$ cat config.mk
export PLATFORM = ihp-sg13g2
export DESIGN_NAME = freq_display
export DESIGN_NICKNAME = d
export VERILOG_FILES = /design/src/rtl/freq_display.sv
export SDC_FILE = /design/constraint.sdc
export NUM_CORES = 1
export LEC_CHECK = 0
export ABC_AREA = 1
export BUFFER_PORTS_ARGS = -buffer_cell sg13g2_buf_1
export CAP_MARGIN = 40
export CORE_UTILIZATION = 35
export CTS_BUF_LIST = sg13g2_buf_2
export DETAILED_ROUTE_END_ITERATION = 10
export SLEW_MARGIN = 20
export SYNTH_ARGS = -nofsm -noshare
export SYNTH_HDL_FRONTEND = slang
export SYNTH_SLANG_ARGS = --single-unit
$ cat constraint.sdc
create_clock -name clk_sys -period 2.9 [get_ports clk_sys]
set_input_delay 0.725 -clock clk_sys [delete_from_list [all_inputs] [get_ports clk_sys]]
set_output_delay 0.725 -clock clk_sys [all_outputs]
set_load 0.03 [all_outputs]
$ cat src/rtl/freq_display.sv
// Binary-to-BCD conversion of the measured frequency and a multiplexed,
// common-anode six-digit seven-segment driver with leading-zero blanking.
module freq_display #(
  parameter int unsigned SCAN_DIV = 2000
) (
  input  logic        clk_sys,
  input  logic        rst,
  input  logic [19:0] freq_value,
  output logic [7:0]  seg_n,
  output logic [5:0]  dig_n,
  output logic        ovf,
  output logic        busy,
  output logic        upd
);

  typedef enum logic [1:0] {IDLE, SHIFT, DONE} state_t;

  localparam logic [19:0] MAX_SHOWN = 20'd999999;
  localparam logic [15:0] PRE_LAST  = 16'(SCAN_DIV - 1);

  state_t      state;
  logic [19:0] last_val;
  logic [19:0] sh;
  logic [23:0] bcd;
  logic [23:0] bcd_adj;
  logic [4:0]  it;
  logic [23:0] disp;
  logic        ovf_next;
  logic [15:0] pre;
  logic [2:0]  idx;
  logic [3:0]  digit;
  logic [23:0] disp_hi;
  logic        blank;
  logic [7:0]  seg_pat;

  // NOTE: every variable gets a default before any conditional update so the
  // block stays purely combinational and no latch is inferred.
  always_comb begin
    bcd_adj = bcd;
    for (int n = 0; n < 6; n++) begin
      if (bcd[4*n +: 4] >= 4'd5) bcd_adj[4*n +: 4] = bcd[4*n +: 4] + 4'd3;
    end
  end

  // NOTE: sequential state uses non-blocking assignments so all registers
  // update together at the edge regardless of statement order.
  always_ff @(posedge clk_sys) begin
    if (rst) begin
      state    <= IDLE;
      last_val <= '0;
      sh       <= '0;
      bcd      <= '0;
      it       <= '0;
      disp     <= '0;
      ovf      <= 1'b0;
      ovf_next <= 1'b0;
      upd      <= 1'b0;
    end else begin
      upd <= 1'b0;
      case (state)
        IDLE: begin
          if (freq_value != last_val) begin
            last_val <= freq_value;
            sh       <= (freq_value > MAX_SHOWN) ? MAX_SHOWN : freq_value;
            ovf_next <= (freq_value > MAX_SHOWN);
            bcd      <= '0;
            it       <= '0;
            state    <= SHIFT;
          end
        end
        SHIFT: begin
          {bcd, sh} <= {bcd_adj[22:0], sh, 1'b0};
          it        <= it + 5'd1;
          if (it == 5'd19) state <= DONE;
        end
        DONE: begin
          // The latch is written in one go so a half-converted value is never shown.
          disp  <= bcd;
          ovf   <= ovf_next;
          upd   <= 1'b1;
          state <= IDLE;
        end
        default: state <= IDLE;
      endcase
    end
  end

  assign busy = (state != IDLE);

  always_comb begin
    digit   = disp[{idx, 2'b00} +: 4];
    disp_hi = disp >> {idx, 2'b00};
    // A slot is blank only when it and every more significant digit are zero.
    blank   = (idx != 3'd0) && (disp_hi == 24'd0);
    case (digit)
      4'd0:    seg_pat = 8'hC0;
      4'd1:    seg_pat = 8'hF9;
      4'd2:    seg_pat = 8'hA4;
      4'd3:    seg_pat = 8'hB0;
      4'd4:    seg_pat = 8'h99;
      4'd5:    seg_pat = 8'h92;
      4'd6:    seg_pat = 8'h82;
      4'd7:    seg_pat = 8'hF8;
      4'd8:    seg_pat = 8'h80;
      4'd9:    seg_pat = 8'h90;
      default: seg_pat = 8'hBF;
    endcase
  end

  always_ff @(posedge clk_sys) begin
    if (rst) begin
      pre   <= '0;
      idx   <= '0;
      seg_n <= 8'hFF;
      dig_n <= 6'h3F;
    end else begin
      if (pre == PRE_LAST) begin
        pre <= '0;
        idx <= (idx == 3'd5) ? 3'd0 : idx + 3'd1;
      end else begin
        pre <= pre + 16'd1;
      end
      seg_n <= blank ? 8'hFF : seg_pat;
      dig_n <= ~(6'b000001 << idx);
    end
  end

endmodule

==> results of run 1 <==
area by class of cell:
type	instances	area, sq um	area share, %
clock inverters	2	10.9	0.0759
clock buffers	49	445	3.10
multi-input cells	616	5340	37.2
repair buffers	87	631	4.40
inverters	106	599	4.17
flip-flops and latches	130	6370	44.4
tie cells	131	951	6.63
flip-flops by register name, summed over array words and instances, names as in the netlist:
name and cells:
ovf 1, upd 1, it 5, idx 3, bcd 24, seg_n 7, disp 24, dig_n 6
last_val 20, sh 20, pre 16, state 2, ovf_next 1
routing by layer:
| layer | routed length, um | vias to the layer above |
|---|---|---|
| Metal1 | - | 3234 |
| Metal2 | 11200 | 2511 |
| Metal3 | 9580 | 92 |
| Metal4 | 316 | 0 |
| Metal5 | 0 | - |
power by group:
group | switching [mW] | internal [mW]
Clock | 0.453 | 0.333
Combinational | 0.164 | 0.0923
Sequential | 0.0207 | 2.48
path summary, 6_finish.rpt:
| kind | end | cells past startpoint |
|---|---|---|
| min reg2reg | pre[0] | 1 |
| max | busy | 3 |
| max reg2reg | seg_n[3] | 11 |
| min | pre[0] | 1 |
worst max-delay path, stage by stage, from the launching register on:
cell      delay (ps)
dfrbpq_1         200
nor2_1           160
inv_1            140
buf_1            170
per-stage QoR:
step                worst slack (ps)  cells
floorplan                       1280   1021
detailed placement               681   1070
CTS                             1050   1121
finish                          1080   1121
global placement                 717   1070
global route                     914   1121
logic make-up (layout without fill, tap and decap cells):
logic type / Yosys count / count (layout) / share of synthesized area [%]
simple gates: 452 / 452 / 28.8
buf+inv: 144 / 244 / 8.20
compound gates: 137 / 137 / 9.98
flops: 130 / 130 / 49.9
xor+xnor: 27 / 27 / 3.07
other cells: 1 / 131 / 0.0569
synthesized netlist by cell type (all sizes together):
cell type	instances	area, sq um
xor2	3	43.5
nand3b	7	88.9
nor2	104	795
nand2	202	1500
buf	38	448
nor2b	38	348
and2	5	45.4
xnor2	24	348
nor4	2	21.8
tiehi	1	7.26
nand2b	19	172
nand4	2	21.8
a21o	3	38.1
a22oi	8	86.8
dfrbpq	130	6370
a21oi	56	513
nor3	27	267
inv	106	599
o21ai	70	635
nand3	46	417
==> results.ini, run 1 <==
[outcome]
outcome = finished with violations
violations = max-fanout violations

[drt]
vias_per_cell = 5.21
drtIter0Drc = 229
num_vias = 5837
wirelength_mm = 21.1
drc = 0
ant_nets = 0
drtPass1Iterations = 4
wl_per_cell_um = 18.8

[clock_tree]
clk_pin_slew_ps = 50
htreeDepth = 5
cts_tree = built
cts_resized = 0
cts_setup_buffers = 0
cts_max_path_buffers = 3
cts_made_buffers = 49
cts.sinks = 130
clock_latency_ps = 440
clockRootBuffer = buf_2
hold_buffers = 0

[floorplanning]
placementRows = 50
fp.dieH_um = 226
die_w_um = 226
initial_core_util_pct = 35.4
ios = 39
nWellTaps = 0
core_area_sq_mm = 0.0360
dieArea_sq_mm = 0.0510

[placement]
post_dp_cell_area_sq_mm = 0.0139
dp_hpwl_mm = 16.0
portBuffers = 37
gp_congestion = 0.472

[final_layout]
final_common_cell = nand2_1
areaGrowthSynthToFinish_pct = 12.4
layout_common_cells = nand2_1 (194), tiehi (131), dfrbpq_1 (130), inv_1 (102), nor2_1 (93)
fin_util_pct = 39.8
num_antenna_cells = 0
fill_cells = 2350
final_nets = 1143
drive_gt1_share_pct = 7.05
design_area_sq_mm = 0.0143

[power_and_ir_drop]
leakage_nw = 1380
peakVddDrop_mv = 3.43
total_power_mw = 3.54
p_per_area_mw_per_mm2 = 247

[global_routing]
overflow = 0
grt_use_metal4_pct = 0.0172
grt_pass1_wl_mm = 35.0
gr-usage-metal2_pct = 13.7
grtUsageTotal_pct = 5.71
metal3_usage_pct = 9.50
grt_pass1_vias = 6015
grt_max_degree = 17
antenna_found_initial = 0
top_usage_layer = Metal2

[worst_setup_path]
r2r_start = idx[0]
r2r_slack_ps = 1290
required_ps = 2170
cp.arrival_ps = 1090
startpoint = state[0]
end_kind = output pin
path_class = flip-flop to output pin
critPathLaunchType = flip-flop
cp_max_fo = 4

[sta]
max_freq_mhz = 550
maxSlewHeadroom_pct = 85.9
finalCritPeriodShare_pct = 62.7
hold_viol_final = 0
tightest_slew_ps = 354
setup_viol = 0
skew_ps = 22.0
rsz0062_at_grt = no
drv_fanout = 1
setup_tns_ps = 0
period_minus_slack_ps = 1820
holdWs_ps = 287
maxSlewViolCount = 0

[synthesis]
yosys_warnings = 2
synth_area_per_cell_sq_um = 14.3
syn-cell-area_sq_mm = 0.0128
synthCells = 891
ys_types = 30
ys_seq_area_share_pct = 49.9
synth-seq-cells = 130

[hold_path]
hold_class = flip-flop to flip-flop
min_from = pre[0]

[job]
max-cap-violations = 0

(Power assumes the default switching activity.)
==> run 2, diff against run 1 <==
- clock period: 2.9 -> 1.67 ns (I/O delays scaled with it)
==> results.ini, run 2 (synthesis results as in run 1) <==
[outcome]
outcome = finished with violations
violations = max-fanout violations

[clock_tree]
clk_pin_slew_ps = 50
clock_latency_ps = 430
cts_tree = built
hold_buffers = 0
cts.sinks = 130
cts_made_buffers = 49
clockRootBuffer = buf_2
htreeDepth = 5
cts_resized = 0
cts_setup_buffers = 0
cts_max_path_buffers = 3

[sta]
drv_fanout = 1
hold_viol_final = 0
rsz0062_at_grt = no
max_freq_mhz = 691
tightest_slew_ps = 394
skew_ps = 24.6
setup_ws_ps = 223
setup_tns_ps = 0
maxSlewHeadroom_pct = 84.3
maxSlewViolCount = 0
period_minus_slack_ps = 1450
setup_viol = 0
finalCritPeriodShare_pct = 86.6

[final_layout]
reg_top3 = bcd (24), disp (24)
final_common_cell = nand2_1
drive_gt1_share_pct = 8.64
design_area_sq_mm = 0.0146
areaGrowthSynthToFinish_pct = 14.7
layout_common_cells = nand2_1 (194), tiehi (131), dfrbpq_1 (130), inv_1 (102), nor2_1 (93)
final_nets = 1168
num_antenna_cells = 0
layoutNonFillerInstCount = 1146
fin_util_pct = 40.6

[floorplanning]
ios = 39
core_area_sq_mm = 0.0360
fp.dieH_um = 226
nWellTaps = 0
dieArea_sq_mm = 0.0510
die_w_um = 226
placementRows = 50
initial_core_util_pct = 35.4

[drt]
drtIter0Drc = 217
ant_nets = 0
drc = 0
wirelength_mm = 21.2
drtPass1Iterations = 4
wl_per_cell_um = 18.5
vias_per_cell = 5.16
num_vias = 5910

[hold_path]
hold_class = input pin to flip-flop
min_from = freq_value[1]

[global_routing]
gr-usage-metal2_pct = 13.7
antenna_found_initial = 0
grt_use_metal4_pct = 0
grtUsageTotal_pct = 5.69
grt_max_degree = 17
top_usage_layer = Metal2
metal3_usage_pct = 9.50
grt_pass1_vias = 6115
grt_pass1_wl_mm = 35.1
overflow = 0

[worst_setup_path]
cp_max_fo = 4
end_kind = output pin
crit_chain = nor2_1 -> inv_1 -> buf_1
r2r_start = last_val[6]
slowest_delay_ps = 200
required_ps = 1250
startpoint = state[0]
critical-path-slowest-cell = dfrbpq_1
cp.arrival_ps = 1030
path_class = flip-flop to output pin
critPathLaunchType = flip-flop

[placement]
dp.cells = 1095
post_dp_cell_area_sq_mm = 0.0142
gp_congestion = 0.470
dp_hpwl_mm = 16.3
pre_cts_slack_ps = 26.7
portBuffers = 37

[power_and_ir_drop]
leakage_nw = 1360
peakVddDrop_mv = 4.54
p_per_area_mw_per_mm2 = 421

[job]
max-cap-violations = 0

[run 2: stage by stage]
step | hold WS (ps) | power (mW)
2_1_floorplan | 258 | 4.73
3_3_place_gp | 275 | 4.86
3_5_place_dp | 272 | 4.86
4_1_cts | 169 | 6.19
5_1_grt | 132 | 6.40
6_report | 199 | 6.16
[run 2: path summary, 6_finish.rpt]
path                 end  cells after the start  slack [ps]
max                 busy                      3         220
min          last_val[1]                      3         200
max reg2reg        sh[9]                     11         320
min reg2reg       pre[0]                      1         280
[run 2: critical path, delay by kind of cell (launching register included)]
kind | cells | cell delay (ps)
simple gates | 1 | 150
buf+inv | 2 | 270
flops | 1 | 200
[run 2: final cells by class]
cell class | count | area (sq um)
clock buffer | 49 | 445
tie | 131 | 951
sequential | 130 | 6370
clock inverter | 2 | 10.9
multi-input combinational | 616 | 5340
fill | 2379 | 21400
inverter | 106 | 599
timing repair buffer | 112 | 924
[run 2: where the power goes]
group,switching (mW),internal (mW)
sequential,0.0347,4.31
clock,0.776,0.578
combinational,0.287,0.173
total,1.10,5.06
[run 2: per-layer routing]
layer / routed length, um / share of wire, % / up-vias
Metal1: - / - / 3282
Metal2: 11100 / 52 / 2565
Metal3: 9700 / 46 / 63
Metal4: 390 / 1.8 / 0
Metal5: 0 / 0 / -
==> run 3, diff against run 2 <==
- MAX_ROUTING_LAYER: not set -> Metal4
==> results.ini, run 3 (synthesis results as in run 1) <==
[floorplanning]
fp.dieH_um = 226
dieArea_sq_mm = 0.0510
initial_core_util_pct = 35.4
nWellTaps = 0
die_w_um = 226
placementRows = 50
ios = 39
core_area_sq_mm = 0.0360

[final_layout]
final_common_cell = nand2_1
fin_util_pct = 40.6
fill_cells = 2379
final_nets = 1168
drive_gt1_share_pct = 8.64
design_area_sq_mm = 0.0146
num_antenna_cells = 0
layoutNonFillerInstCount = 1146
reg_top3 = bcd (24), disp (24)
areaGrowthSynthToFinish_pct = 14.7
layout_common_cells = nand2_1 (194), tiehi (131), dfrbpq_1 (130), inv_1 (102), nor2_1 (93)

[sta]
maxSlewHeadroom_pct = 84.6
skew_ps = 27.8
finalCritPeriodShare_pct = 86.3
maxSlewViolCount = 0
tightest_slew_ps = 385
holdWs_ps = 195
hold_viol_final = 0
drv_fanout = 1
setup_viol = 0
setup_tns_ps = 0
period_minus_slack_ps = 1440
max_freq_mhz = 694
rsz0062_at_grt = no

[global_routing]
grt_pass1_vias = 6145
top_usage_layer = Metal2
grt_pass1_wl_mm = 35.1
overflow = 0
grt_max_degree = 17
antenna_found_initial = 0
grt_use_metal4_pct = 0
grtUsageTotal_pct = 7.86
gr-usage-metal2_pct = 13.6
metal3_usage_pct = 9.51

[drt]
vias_per_cell = 5.18
ant_nets = 0
drc = 0
dr_wl_metal3_mm = 9.70
drtPass1Iterations = 4
wirelength_mm = 21.2
wl_per_cell_um = 18.5
wl_metal2_mm = 11.1
drtIter0Drc = 232
num_vias = 5931
wl_metal4_um = 350

[power_and_ir_drop]
p_per_area_mw_per_mm2 = 421
power.switching_mw = 1.10
p_seq_share_pct = 70.5
power.internal_mw = 5.06
peakVddDrop_mv = 4.56
switching_share_pct = 17.8
p_comb_share_pct = 7.5
clkPwrFrac_pct = 22.0
leakage_nw = 1360

[outcome]
outcome = finished with violations
violations = max-fanout violations

[worst_setup_path]
r2r_slack_ps = 330
reg2reg_depth = 10
required_ps = 1250
path_class = flip-flop to output pin
cp.arrival_ps = 1020
startpoint = state[0]
end_kind = output pin
r2r_end = sh[7]
critPathLaunchType = flip-flop
cp_max_fo = 4
crit_end = busy
r2r_start = last_val[2]

[clock_tree]
cts_tree = built
cts_max_path_buffers = 3
cts_made_buffers = 49
cts_resized = 0
hold_buffers = 0
cts_setup_buffers = 0
clockRootBuffer = buf_2
clk_pin_slew_ps = 60
cts.sinks = 130
htreeDepth = 5
clock_latency_ps = 430

[placement]
dp.cells = 1095
dp_hpwl_mm = 16.3
portBuffers = 37
post_dp_cell_area_sq_mm = 0.0142
gp_congestion = 0.582

[hold_path]
min_from = freq_value[3]
hold_class = input pin to flip-flop

[job]
max-cap-violations = 0

[run 3: cell counts in the layout (fill, tap and decap cells not counted)]
Identical to the previous run, type by type.
[run 3: final cells by class]
class                           count  area (sq um)  area share (%)
Clock buffer                       49           445            3.04
Clock inverter                      2          10.9          0.0744
Inverter                          106           599            4.09
Multi-Input combinational cell    616          5340            36.5
Sequential cell                   130          6370            43.5
Tie cell                          131           951            6.50
Timing Repair Buffer              112           924            6.31
[run 3: power groups by stage]
stage / logic, mW / clock network, mW / registers [mW]
3_3_place_gp: 0.456 / 0 / 4.40
6_report: 0.460 / 1.36 / 4.34
4_1_cts: 0.460 / 1.39 / 4.34
5_1_grt: 0.529 / 1.53 / 4.34
2_1_floorplan: 0.324 / 0 / 4.40
3_5_place_dp: 0.458 / 0 / 4.40
[run 3: per-stage QoR]
step	setup slack [ps]	total power, mW
final	229	6.16
after global routing	75.0	6.40
after CTS	186	6.19
after detailed placement	26.7	4.86
after global placement	38.1	4.86
after floorplan	354	4.73
[run 3: worst min path at each step]
stage,cells past startpoint,slack (ps),to
6_report,3,200,last_val[3]
5_1_grt,3,130,last_val[11]
4_1_cts,3,170,last_val[6]
3_5_place_dp,1,270,pre[0]
3_3_place_gp,1,270,pre[0]
2_1_floorplan,1,260,pre[0]
[run 3: metal layers]
| metal | part of all wire [%] | up-vias |
|---|---|---|
| Metal1 | - | 3281 |
| Metal2 | 53 | 2559 |
| Metal3 | 46 | 91 |
| Metal4 | 1.7 | 0 |
| Metal5 | 0 | - |
[run 3: worst max-delay path, cell delays in order (launching register included)]
cell	delay, ps
dfrbpq_1	200
nor2_1	150
inv_1	110
buf_1	160
